==> config.mk <==
export PLATFORM = asap7
export DESIGN_NAME = sdspi_bus_arbiter
export DESIGN_NICKNAME = d
export VERILOG_FILES = /design/src/rtl/sdspi_bus_arbiter.sv
export SDC_FILE = /design/constraint.sdc
export NUM_CORES = 1
export LEC_CHECK = 0
export BUFFER_PORTS_ARGS = -buffer_cell BUFx2_ASAP7_75t_R
export CAP_MARGIN = 20
export CORE_MARGIN = 1.2
export CORE_UTILIZATION = 60
export CORNER = TC
export DETAILED_ROUTE_END_ITERATION = 16
export PLACE_DENSITY = 0.91
export SLEW_MARGIN = 20
export SYNTH_ARGS = -nofsm -noshare
export SYNTH_HDL_FRONTEND = slang
export SYNTH_SLANG_ARGS = --single-unit
==> constraint.sdc <==
# times in ps, capacitances in fF
create_clock -name clk -period 625 [get_ports clk]
set_clock_uncertainty 10 [all_clocks]
set_input_delay 125 -clock clk [delete_from_list [all_inputs] [get_ports clk]]
set_output_delay 125 -clock clk [all_outputs]
set_load 1 [all_outputs]
==> src/rtl/sdspi_bus_arbiter.sv <==
// Shares one SD card between several SPI masters. Round-robin grant with an
// idle-bus guard interval before every grant and after every release.
module sdspi_bus_arbiter #(
  parameter int N_MASTERS    = 2,
  parameter int GUARD_CYCLES = 16,
  parameter int CNT_W        = 32
) (
  input  logic                         clk,
  input  logic                         rst,
  input  logic [N_MASTERS-1:0]         req,
  input  logic [N_MASTERS-1:0]         cs_m,
  input  logic [N_MASTERS-1:0]         sclk_m,
  input  logic [N_MASTERS-1:0]         mosi_m,
  input  logic                         force_en,
  input  logic [$clog2(N_MASTERS)-1:0] force_sel,
  output logic [N_MASTERS-1:0]         grant,
  output logic [$clog2(N_MASTERS)-1:0] owner,
  output logic                         busy,
  output logic                         cs,
  output logic                         sclk,
  output logic                         mosi,
  output logic [CNT_W-1:0]             handovers
);

  localparam int SEL_W = $clog2(N_MASTERS);
  localparam logic [7:0] GUARD_INIT = 8'(GUARD_CYCLES);
  localparam logic [SEL_W-1:0] LAST_IDX = SEL_W'(N_MASTERS - 1);

  typedef enum logic [1:0] {IDLE, GUARD, OWNED, RELEASE} state_e;

  state_e                 state_q, state_d;
  logic [SEL_W-1:0]       owner_q, owner_d;
  logic [SEL_W-1:0]       cand_q, cand_d;
  logic [N_MASTERS-1:0]   grant_q, grant_d;
  logic [7:0]             cnt_q, cnt_d;
  logic [CNT_W-1:0]       handovers_q, handovers_d;
  logic                   cs_q, cs_d, sclk_q, sclk_d, mosi_q, mosi_d;

  logic [N_MASTERS-1:0]   elig;
  logic [SEL_W-1:0]       pick, probe;
  logic                   pick_vld;

  // An out-of-range forced index leaves nobody eligible.
  always_comb begin : eligibility
    elig = '0;
    if (!force_en)
      elig = req;
    else if (32'(force_sel) < N_MASTERS)
      elig[force_sel] = req[force_sel];
  end

  // Search starts just after the last owner; reset owner is the top index,
  // so the first search after reset starts at master 0.
  always_comb begin : rr_search
    pick     = '0;
    pick_vld = 1'b0;
    probe    = '0;
    for (int i = 0; i < N_MASTERS; i++) begin
      probe = SEL_W'((int'(owner_q) + 1 + i) % N_MASTERS);
      if (!pick_vld && elig[probe]) begin
        pick     = probe;
        pick_vld = 1'b1;
      end
    end
  end

  always_comb begin : next_state
    // NOTE: every signal gets a default before the case so no latch is inferred.
    state_d     = state_q;
    owner_d     = owner_q;
    cand_d      = cand_q;
    grant_d     = grant_q;
    cnt_d       = cnt_q;
    handovers_d = handovers_q;
    case (state_q)
      IDLE: begin
        if (pick_vld) begin
          cand_d  = pick;
          cnt_d   = GUARD_INIT;
          state_d = GUARD;
        end
      end
      GUARD: begin
        if (!req[cand_q]) begin
          cnt_d   = '0;
          state_d = IDLE;
        end else if (cnt_q <= 8'd1) begin
          cnt_d          = '0;
          grant_d        = '0;
          grant_d[cand_q] = 1'b1;
          owner_d        = cand_q;
          handovers_d    = handovers_q + CNT_W'(1);
          state_d        = OWNED;
        end else begin
          cnt_d = cnt_q - 8'd1;
        end
      end
      OWNED: begin
        if (!req[owner_q]) begin
          grant_d = '0;
          cnt_d   = GUARD_INIT;
          state_d = RELEASE;
        end
      end
      RELEASE: begin
        if (cnt_q <= 8'd1) begin
          cnt_d   = '0;
          state_d = IDLE;
        end else begin
          cnt_d = cnt_q - 8'd1;
        end
      end
      default: state_d = IDLE;
    endcase

    // Bus outputs are registered against the next state, so they switch on
    // the same edge as grant and trail the owner's pins by one clock.
    if (state_d == OWNED) begin
      cs_d   = cs_m[owner_d];
      sclk_d = sclk_m[owner_d];
      mosi_d = mosi_m[owner_d];
    end else begin
      cs_d   = 1'b1;
      sclk_d = 1'b0;
      mosi_d = 1'b1;
    end
  end

  // NOTE: sequential state uses non-blocking assignments only.
  always_ff @(posedge clk or negedge rst) begin
    if (!rst) begin
      state_q     <= IDLE;
      owner_q     <= LAST_IDX;
      cand_q      <= '0;
      grant_q     <= '0;
      cnt_q       <= '0;
      handovers_q <= '0;
      cs_q        <= 1'b1;
      sclk_q      <= 1'b0;
      mosi_q      <= 1'b1;
    end else begin
      state_q     <= state_d;
      owner_q     <= owner_d;
      cand_q      <= cand_d;
      grant_q     <= grant_d;
      cnt_q       <= cnt_d;
      handovers_q <= handovers_d;
      cs_q        <= cs_d;
      sclk_q      <= sclk_d;
      mosi_q      <= mosi_d;
    end
  end

  assign grant     = grant_q;
  assign owner     = owner_q;
  assign busy      = (state_q != IDLE);
  assign cs        = cs_q;
  assign sclk      = sclk_q;
  assign mosi      = mosi_q;
  assign handovers = handovers_q;

endmodule

After elaboration in Yosys (flattened, before gate mapping)

Cells that the tools add are included.

Input bits: 12
Output and inout bits: 39
Word-level logic and storage cells: 88
Flip-flop bits (word level): 49

Mux-type cells: 46
Add/sub/neg operators: 4
Reduce and logical (&&, ||, !) cells: 11
Equal/unequal tests: 8
Bitwise gates (word level): 1
$lt $le $gt $ge: 9

Operator list:

| operator                                                                          | count |
|---|---|
| 32-bit by 1-bit adder with 32-bit output (second input constant)                  | 1 |
| 8-bit two-way mux                                                                 | 4 |
| 8-bit one-hot mux with 4 select lines                                             | 1 |
| 1-bit two-way mux                                                                 | 28 |
| 2-bit two-way mux                                                                 | 9 |
| 1-bit by 2-bit < comparator with 1-bit output (second input constant)             | 6 |
| 8-bit by 1-bit less-or-equal comparator with 1-bit output (second input constant) | 1 |
| 2-bit != test (second input constant)                                             | 4 |
| 2-bit one-hot mux with 4 select lines                                             | 1 |
| 8-bit by 1-bit subtractor with 8-bit output (second input constant)               | 1 |
| 2-bit equality test (second input constant)                                       | 3 |
| 2-bit one-hot mux with 2 select lines                                             | 1 |
| 2-bit AND reduction                                                               | 2 |
| 4-bit AND reduction                                                               | 1 |
| 2-bit nonzero test                                                                | 2 |
| 1-bit logical AND                                                                 | 3 |
| 3-bit AND reduction                                                               | 1 |
| 1-bit adder (second input constant)                                               | 2 |
| 2-bit bitwise AND                                                                 | 1 |
| 1-bit demux with 1-bit select                                                     | 2 |
| 2-bit by 1-bit equality test with 1-bit output (second input constant)            | 1 |
| 1-bit >= comparator (second input constant)                                       | 2 |
| 2-bit zero test                                                                   | 1 |
| 1-bit zero test                                                                   | 1 |

Longest topological paths before layout

Gate-level depths: netlist of the first run.

Depth in word-level cells: 16
Mapped depth: 7
Depth with buffers taken out: 5

Worst setup path after synthesis of the first run

Ideal clock, no wire load.

Path type: reg-to-reg
From: reg handovers_q[2], in the netlist handovers[2]
To: reg handovers_q[19], in the netlist handovers[19]
Data required time: 589.8 ps
Setup time: 25.2 ps
Cell stages (with the launch flop): 6
Setup slack: 282.5 ps
Path buffers: 0
Period minus slack after synthesis: 342.5 ps
Arrival: 307.3 ps
Cells stage by stage: DFFASRHQNx1 > OR3x1 > OR5x1 > OR5x1 > OR5x1 > XNOR2x1

Longest elaborated chain between the ends: 1

RTL lines:

| element                                  | line | text |
|---|---|---|
| start: declaration                       | 36   | `logic [CNT_W-1:0] handovers_q, handovers_d;` |
| start signal: assignment                 | 147  | `handovers_q <= handovers_d;` |
| 32-bit by 1-bit adder with 32-bit output | 92   | `handovers_d = handovers_q + CNT_W'(1);` |

Every way passes these cells.
A chain may end at the register's enable or synchronous reset.

Worst setup path after layout of the first run

From: reg handovers_q[2], in the netlist handovers[2]
To: reg handovers_q[31], in the netlist handovers[31]

The elaborated chain is that of the path after synthesis.

==> summary.txt, run 1 <==
Run status
  • Outcome: finished, final reports clean

Synthesis
  • Yosys top cell area share: 0.441
  • Register area share after synthesis: 0.441
  • Syn. warnings: 1
  • Synth cell types: 28
  • #FFs+latches synth: 49
  • Primary FF master, synth: DFFASRHQNx1
  • FFs w/ async S/R, synth: 1.00
  • Post-Syn Area: 42.1 µm²
  • Average size of a mapped cell: 0.142 µm²
  • Top cells by area, synth: DFFASRHQNx1, XNOR2x2, INVx1, OR5x1, AND2x2
  • Dominant cell type by area after synthesis: DFFASRHQNx1
  • Synth Instances: 296

Clocking
  • CTS tree: built
  • Clk root buf: BUFx2
  • Later-pin clock latency in the skew report: 59 ps
  • Post-CTS Resized: 0
  • # Post-CTS Setup Buffers: 0
  • H-tree depth: 2
  • Post-CTS Hold Fix Bufs: 0
  • CTS Buf Count: 5
  • # clock sinks: 49
  • Clock-pin slew on the worst setup and hold paths: 47 ps
  • Clock Tree Buf Depth: 2

Timing
  • Final Hold Fails: 0
  • Final Critical Period: 371 ps
  • Final max-slew violation count: 0
  • Worst slew pin tran: 223 ps
  • Slew headroom: 0.304
  • Final setup vio count: 0
  • Fmax: 2690 MHz
  • TNS Setup: 0 ps
  • Tcrit/Tclk final: 0.594
  • RSZ-0062 raised after global routing: no

Cells and area
  • Most common cell after layout, fill and taps aside: INVx1
  • Antenna Cells: 0
  • Share of layout cells above drive strength 1: 0.323
  • Most frequent cells in the layout: INVx1, BUFx2, DFFASRHQNx1, TIEHIx1, XNOR2x2
  • Area Overhead vs Synth: 18.4%
  • Final nets: 407

Drt
  • Drt wl/cell: 1.72 µm
  • Total number of vias: 3032
  • Via density per instance: 6.65
  • Initial drt markers: 68
  • Wire length on M4: 99 µm
  • M3 wire length: 394 µm
  • WL final: 783 µm
  • 1st-pass router iterations: 3
  • WL M2: 270 µm
  • Final ANT Viol Nets: 0
  • DRC: 0

Floorplan
  • Cell row count: 30
  • Top Ports: 51
  • Die X: 10.8 µm
  • Starting Density: 0.626
  • DIE HEIGHT: 10.8 µm
  • Core area: 67.4 µm²
  • Die ar.: 116 µm²

GRT
  • Gr ovfl total: 0
  • Largest net degree at the start of global routing: 50
  • Vias in the first global route: 2793
  • Total Routing Usage GR: 0.0866
  • First-pass GRT wire length: 1290 µm

Pwr
  • Maximum vdd drop: 1.72 mV
  • PwrDens: 7180 mW/mm²
  • P_leak: 32.7 nW
  • Overall power: 0.358 mW

Place
  • IO buf count: 50
  • RePlAce Congestion: 0.564
  • Final HPWL DP: 600 µm

Critical path
  • Critical Path Start Type: register
  • Critical Path End Type: register
  • WS Path Type: reg -> reg
  • Crit-path max FO: 6
  • Worst EP arrival: 403 ps
  • CP required: 657 ps
  • CP Cell Sequence: OR3x1 > OR5x1 > OR5x1 > OR5x1 > XNOR2x1
  • Slowest-stage cell, CP: DFFASRHQNx1
  • Most used cell, CP: OR5x1
  • CP max stage delay: 85 ps

Job
  • Max-Cap Viols: 0

Worst hold path
  • Hold Path Class: reg -> reg
cells in the mapped netlist (3+ instances only):
cell,instances
INVx1,58
DFFASRHQNx1,49
XNOR2x2,25
AND2x2,16
NOR2x1,15
AND3x1,14
OR3x1,14
OA21x2,13
OR4x1,13
OR5x1,13
AO21x1,10
NAND2x1,10
AND4x1,6
BUFx2,6
OR2x2,6
XNOR2x1,5
OA31x2,4
OAI21x1,3
per-stage QoR:
step	cell area, µm²	hold slack, ps	setup slack (ps)	utilization	std cells
after floorplan	44.2	57.1	282	-	344
after global placement	49.2	55.5	256	0.730	448
after detailed placement	49.2	56.0	254	0.730	448
after CTS	49.9	54.3	258	0.741	456
after global routing	49.9	58.9	248	0.741	456
final	49.9	53.2	254	0.741	456
worst paths after layout:
| kind | start | slack [ps] | endpoint | cells after the start |
|---|---|---|---|---|
| worst max-delay path | handovers[2]$_DFFE_PN0P_ | 254 | handovers[31]$_DFFE_PN0P_ | 5 |
| worst min-delay path | handovers[31]$_DFFE_PN0P_ | 53 | handovers[31]$_DFFE_PN0P_ | 2 |
| worst max register to register | handovers[2]$_DFFE_PN0P_ | 254 | handovers[31]$_DFFE_PN0P_ | 5 |
| worst min register to register | handovers[31]$_DFFE_PN0P_ | 53 | handovers[31]$_DFFE_PN0P_ | 2 |
| max in group asynchronous | rst | 418 | owner$_DFF_PN1_ | 1 |
| min in group asynchronous | rst | 95 | cnt_q[3]$_DFFE_PN0P_ | 1 |
state kept, by name (all words and copies together) (netlist names):
| name | flops |
|---|---|
| grant | 2 |
| cs | 1 |
| handovers | 32 |
| state_q | 2 |
| cnt_q | 8 |
| mosi | 1 |
| owner | 1 |
| sclk | 1 |
| cand_q | 1 |
cells by family after synthesis:
logic type,Yosys count,share of synthesized area
flops,49,0.441
other cells,1,0.00104
simple gates,111,0.251
xor+xnor,30,0.116
compound gates,41,0.121
buf+inv,64,0.0706
layer usage:
metal | part of all wire | track usage | up-vias
M6 | 0 | 0 | 0
M3 | 0.50 | 0.175 | 224
M7 | 0 | 0 | -
M5 | 0.024 | 0.0221 | 0
M1 | - | - | 1140
M4 | 0.13 | 0.0319 | 23
M2 | 0.34 | 0.194 | 1645
report_power, final:
group | leakage [nW] | switching [mW] | internal [mW]
Sequential | 8.85 | 0.0260 | 0.111
Clock | 0.759 | 0.0308 | 0.0150
Combinational | 23.1 | 0.0874 | 0.0880
Total | 32.7 | 0.144 | 0.214
final cells by class:
| type | instances | area, µm² |
|---|---|---|
| Clock buffer | 6 | 0.539 |
| Sequential cell | 49 | 18.6 |
| Inverter | 58 | 2.54 |
| Tap cell | 60 | 1.75 |
| Tie cell | 49 | 2.14 |
| Timing Repair Buffer | 50 | 3.65 |
| Clock inverter | 2 | 0.160 |
| Fill cell | 352 | 17.5 |
| Multi-Input combinational cell | 182 | 20.5 |
critical path: cells and delay by family, from the launching register on:
| kind | cells | cell delay, ps |
|---|---|---|
| flops | 1 | 85 |
| xor+xnor | 1 | 14 |
| simple gates | 4 | 243 |
(Power assumes the default switching activity.)
==> run 2: changes to the inputs <==
ABC_AREA = 1   (was unset)
CORE_UTILIZATION = 53   (was 60)
PLACE_DENSITY = 0.85   (was 0.91)
clock period = 330 ps   (was 625 ps; I/O delays follow)
==> summary.txt, run 2 <==
GRT
  • Vias in the first global route: 3293
  • First-pass GRT wire length: 1510 µm
  • Largest net degree at the start of global routing: 31
  • Gr ovfl total: 0
  • Total Routing Usage GR: 0.0767

Floorplan
  • Starting Density: 0.547
  • Die ar.: 147 µm²
  • Core area: 91.3 µm²
  • Top Ports: 51
  • DIE HEIGHT: 12.1 µm
  • Die X: 12.1 µm
  • Cell row count: 35

Pwr
  • P_leak: 41.9 nW
  • Maximum vdd drop: 4.63 mV
  • PwrDens: 10900 mW/mm²
  • Overall power: 0.641 mW

Critical path
  • CP required: 361 ps
  • Critical Path Start Type: register
  • Crit-path max FO: 9
  • Critical Path End Type: register
  • WS Path Type: reg -> reg
  • Worst EP arrival: 345 ps

Timing
  • Slack of the critical path: 16.3 ps
  • Tcrit/Tclk final: 0.951
  • Final Hold Fails: 0
  • Fmax: 3190 MHz
  • Worst slew pin tran: 98.0 ps
  • Slew headroom: 0.694
  • Final max-slew violation count: 0
  • RSZ-0062 raised after global routing: no
  • WHS: 0.645 ps
  • TNS Setup: 0 ps
  • Final setup vio count: 0
  • Final Critical Period: 314 ps

Job
  • Max-Cap Viols: 0

Place
  • Dpl ws: 19.7 ps
  • Post-DP Area: 58.0 µm²
  • Final HPWL DP: 759 µm
  • IO buf count: 50
  • RePlAce Congestion: 0.555

Synthesis
  • Primary FF master, synth: DFFASRHQNx1
  • Yosys top cell area share: 0.372
  • Synth cell count leaders: NOR2x1, NAND2x1, INVx1, DFFASRHQNx1, XOR2x2
  • Register area share after synthesis: 0.372
  • Average size of a mapped cell: 0.129 µm²
  • Dominant cell type by area after synthesis: DFFASRHQNx1
  • FFs w/ async S/R, synth: 1.00
  • Synth cell types: 27
  • Syn. warnings: 1
  • Top cells by area, synth: DFFASRHQNx1, NOR2x1, NAND2x1, XOR2x2, INVx1
  • Synth Instances: 388
  • Most common cell in the netlist: NOR2x1
  • Post-Syn Area: 50.0 µm²
  • #FFs+latches synth: 49

Drt
  • Via density per instance: 6.02
  • Initial drt markers: 41
  • DRC: 0
  • Final ANT Viol Nets: 0
  • Total number of vias: 3413
  • Drt wl/cell: 1.59 µm
  • WL final: 902 µm
  • 1st-pass router iterations: 3

Cells and area
  • Post-Layout Inst Area: 58.7 µm²
  • Most frequent cells in the layout: NOR2x1, NAND2x1, INVx1, BUFx2
  • Antenna Cells: 0
  • Share of layout cells above drive strength 1: 0.241
  • Max reg flops: 32
  • Most common cell after layout, fill and taps aside: NOR2x1
  • Area Overhead vs Synth: 17.4%
  • Final nets: 508
  • Fill cells: 504

Clocking
  • Post-CTS Hold Fix Bufs: 0
  • CTS Buf Count: 5
  • Post-CTS Resized: 0
  • Clk root buf: BUFx2
  • Clock Tree Buf Depth: 2
  • # Post-CTS Setup Buffers: 0
  • # clock sinks: 49
  • Clock-pin slew on the worst setup and hold paths: 45 ps
  • Later-pin clock latency in the skew report: 58 ps
  • CTS tree: built
  • H-tree depth: 2

Run status
  • Outcome: finished, final reports clean

Worst hold path
  • Hold Path Class: in -> async
[run 2: changes by cell type in the layout (fill, tap and decap cells not counted), moves of 13 or more]
| cell | change |
|---|---|
| OR4x1 | -13 |
| OR5x1 | -13 |
| NOR2x1 | +66 |
| XOR2x2 | +26 |
| NAND2x1 | +56 |
| XNOR2x2 | -25 |
[run 2: final cells by class]
class / instances / area [µm²] / share of cell area
timing repair buffer: 58 / 4.46 / 0.0760
inverter: 67 / 3.03 / 0.0517
clock buffer: 7 / 0.612 / 0.0104
clock inverter: 1 / 0.0729 / 0.00124
tie: 49 / 2.14 / 0.0365
tap: 70 / 2.04 / 0.0348
multi-input combinational: 266 / 27.7 / 0.473
sequential: 49 / 18.6 / 0.317
[run 2: path summary, 6_finish.rpt]
path                                      start                       end  slack [ps]  depth (start not counted)
max in group asynchronous                   rst  handovers[5]$_DFFE_PN0P_         208                          2
hold / removal                              rst            sclk$_DFF_PN0_         0.6                          1
setup reg to reg           cnt_q[2]$_DFFE_PN0P_              cs$_DFF_PN1_          16                          8
min in group clk                      mosi_m[1]            mosi$_DFF_PN1_           8                          3
hold reg to reg            cnt_q[7]$_DFFE_PN0P_      cnt_q[7]$_DFFE_PN0P_          47                          1
setup / recovery           cnt_q[2]$_DFFE_PN0P_              cs$_DFF_PN1_          16                          8
[run 2: per-stage QoR]
stage / util / instances
finish: 0.642 / 567
detailed placement: 0.635 / 559
CTS: 0.642 / 567
global placement: 0.635 / 559
global route: 0.642 / 567
floorplan: - / 436
[run 2: cells by family after synthesis]
family / share of synthesized area
AO/OA/AOI/OAI: 0.113
flip-flops: 0.372
XOR/XNOR: 0.0834
AND/OR/NAND/NOR: 0.359
other: 0.000875
buffers and inverters: 0.0723
[run 2: critical path: stages (launching register included)]
cell and delay [ps]:
DFFASRHQNx1 89, NAND2x2 26, NOR2x1 25, NAND3x1 25, NOR2x2 29, BUFx3 37
NAND2x2 23, AOI21x1 16, OAI21x1 15
[run 2: where the power goes]
part	switching, mW	internal (mW)	leakage, nW	total [mW]
sequential	0.0471	0.184	7.97	0.231
clock	0.0560	0.0299	0.725	0.0859
combinational	0.181	0.143	33.2	0.324
total	0.284	0.357	41.9	0.641
[run 2: layer usage]
metal / wire [µm] / up-vias / global-route usage / part of all wire
M1: - / 1338 / - / -
M2: 331 / 1826 / 0.176 / 0.37
M3: 443 / 218 / 0.156 / 0.49
M4: 95 / 31 / 0.0183 / 0.11
M5: 32 / 0 / 0.0238 / 0.035
M6: 0 / 0 / 0 / 0
M7: 0 / - / 0 / 0
==> run 3: changes to the inputs <==
CORE_UTILIZATION = 40   (was 53)
PLACE_DENSITY = 0.69   (was 0.85)
==> summary.txt, run 3 (same netlist as run 2, synthesis figures left out) <==
Clocking
  • # clock sinks: 49
  • Clk root buf: BUFx4
  • CTS tree: built
  • Clock-pin slew on the worst setup and hold paths: 30 ps
  • Post-CTS Hold Fix Bufs: 0
  • H-tree depth: 2
  • Later-pin clock latency in the skew report: 60 ps
  • Clock Tree Buf Depth: 2
  • CTS Buf Count: 5

Critical path
  • Worst EP arrival: 354 ps
  • Critical Path Start Type: register
  • R2R Setup Slk: 9 ps
  • Reg-to-reg critical path endpoint: handovers[21]$_DFFE_PN0P_
  • WS Path Type: reg -> reg
  • Crit path from: cand_q$_DFFE_PN0P_
  • Critical path destination: handovers[21]$_DFFE_PN0P_
  • Critical R2R Launch: cand_q$_DFFE_PN0P_
  • Critical Path End Type: register
  • CP required: 363 ps
  • Worst Reg-to-Reg Cells: 8
  • Crit-path max FO: 10

Run status
  • Outcome: finished, final reports clean

Timing
  • Final Hold Fails: 0
  • Slack of the critical path: 8.57 ps
  • Slew headroom: 0.696
  • Worst slew pin tran: 97.3 ps
  • Fmax: 3110 MHz
  • Final max-slew violation count: 0
  • TNS Setup: 0 ps
  • WHS: 1.01 ps
  • RSZ-0062 raised after global routing: no
  • Tcrit/Tclk final: 0.974
  • Final Critical Period: 321 ps
  • Final setup vio count: 0

Place
  • Dpl ws: 10.3 ps
  • Final HPWL DP: 774 µm
  • Dpl cells: 569
  • Post-DP Area: 58.2 µm²
  • RePlAce Congestion: 0.574
  • IO buf count: 50

GRT
  • Vias in the first global route: 3315
  • Largest net degree at the start of global routing: 20
  • Total Routing Usage GR: 0.0636
  • First-pass GRT wire length: 1530 µm
  • Gr ovfl total: 0

Drt
  • Via density per instance: 5.85
  • WL final: 924 µm
  • Final ANT Viol Nets: 0
  • WL M2: 361 µm
  • DRC: 0
  • Initial drt markers: 32
  • Drt wl/cell: 1.60 µm
  • Wire length on M4: 61 µm
  • 1st-pass router iterations: 3
  • Total number of vias: 3376
  • M3 wire length: 473 µm

Floorplan
  • Starting Density: 0.416
  • Cell row count: 40
  • Die ar.: 184 µm²
  • DIE HEIGHT: 13.6 µm
  • Top Ports: 51
  • Core area: 120 µm²
  • Die X: 13.6 µm

Cells and area
  • Area Overhead vs Synth: 18.6%
  • Final nets: 508
  • Most common cell after layout, fill and taps aside: NOR2x1
  • Final Non-Filler Cells: 577
  • Max reg flops: 32
  • Most frequent cells in the layout: NOR2x1, NAND2x1, INVx1, BUFx2
  • Share of layout cells above drive strength 1: 0.243
  • Antenna Cells: 0
  • Post-Layout Inst Area: 59.3 µm²
  • Fill cells: 665
  • Storage element area: 18.6 µm²
  • Multi-input logic area: 27.8 µm²

Job
  • Max-Cap Viols: 0

Pwr
  • Maximum vdd drop: 4.73 mV
  • PwrDens: 11200 mW/mm²
  • P_leak: 42.3 nW

Worst hold path
  • Hold Path Class: in -> async
==> run 3: metal layers <==
layer | up-vias | part of all wire | GRT usage
M7 | - | 0 | 0
M6 | 0 | 0 | 0
M4 | 34 | 0.066 | 0.0177
M2 | 1866 | 0.39 | 0.138
M3 | 138 | 0.51 | 0.137
M1 | 1338 | - | -
M5 | 0 | 0.029 | 0.0156
==> run 3: layout make-up <==
type	count	area share
multi-input cells	266	0.469
flip-flops and latches	49	0.313
repair buffers	58	0.0743
inverters	67	0.0512
well taps	80	0.0394
tie cells	49	0.0362
clock buffers	7	0.0150
clock inverters	1	0.00172
==> run 3: worst min path at each step <==
stage                         start                         to  slack (ps)  depth (start not counted)
2_1_floorplan                   rst               cs$_DFF_PN1_          29                          0
3_3_place_gp   cnt_q[7]$_DFFE_PN0P_       cnt_q[7]$_DFFE_PN0P_          47                          1
3_5_place_dp   cnt_q[7]$_DFFE_PN0P_       cnt_q[7]$_DFFE_PN0P_          48                          1
4_1_cts                         rst   handovers[9]$_DFFE_PN0P_           3                          1
5_1_grt                         rst  handovers[10]$_DFFE_PN0P_         0.2                          1
6_report                        rst   handovers[9]$_DFFE_PN0P_           1                          1
==> run 3: through the flow <==
step                power (mW)  utilization
CTS                      0.671        0.493
floorplan                0.500            -
global placement         0.557        0.485
finish                   0.666        0.493
global route             0.695        0.493
detailed placement       0.561        0.485
==> run 3: power by group <==
| group | switching [mW] | internal (mW) | leakage [nW] |
|---|---|---|---|
| Sequential | 0.0483 | 0.185 | 7.97 |
| Clock | 0.0587 | 0.0523 | 1.27 |
| Combinational | 0.181 | 0.142 | 33.1 |
| Total | 0.288 | 0.379 | 42.3 |
==> run 3: repair_timing <==
action / in CTS / in global routing
gates resized for setup: 0 / 1
setup endpoints to repair: 0 / 2
setup buffers: 0 / 0
==> run 3: critical path, stage by stage (launching register included) <==
cell and delay, ps:
DFFASRHQNx1 87, INVx2 23, NAND2x1 16, AOI21x1 16
INVx3 13, NOR2x2 30, NAND2x1 45, NOR2x1 22
XOR2x2 37
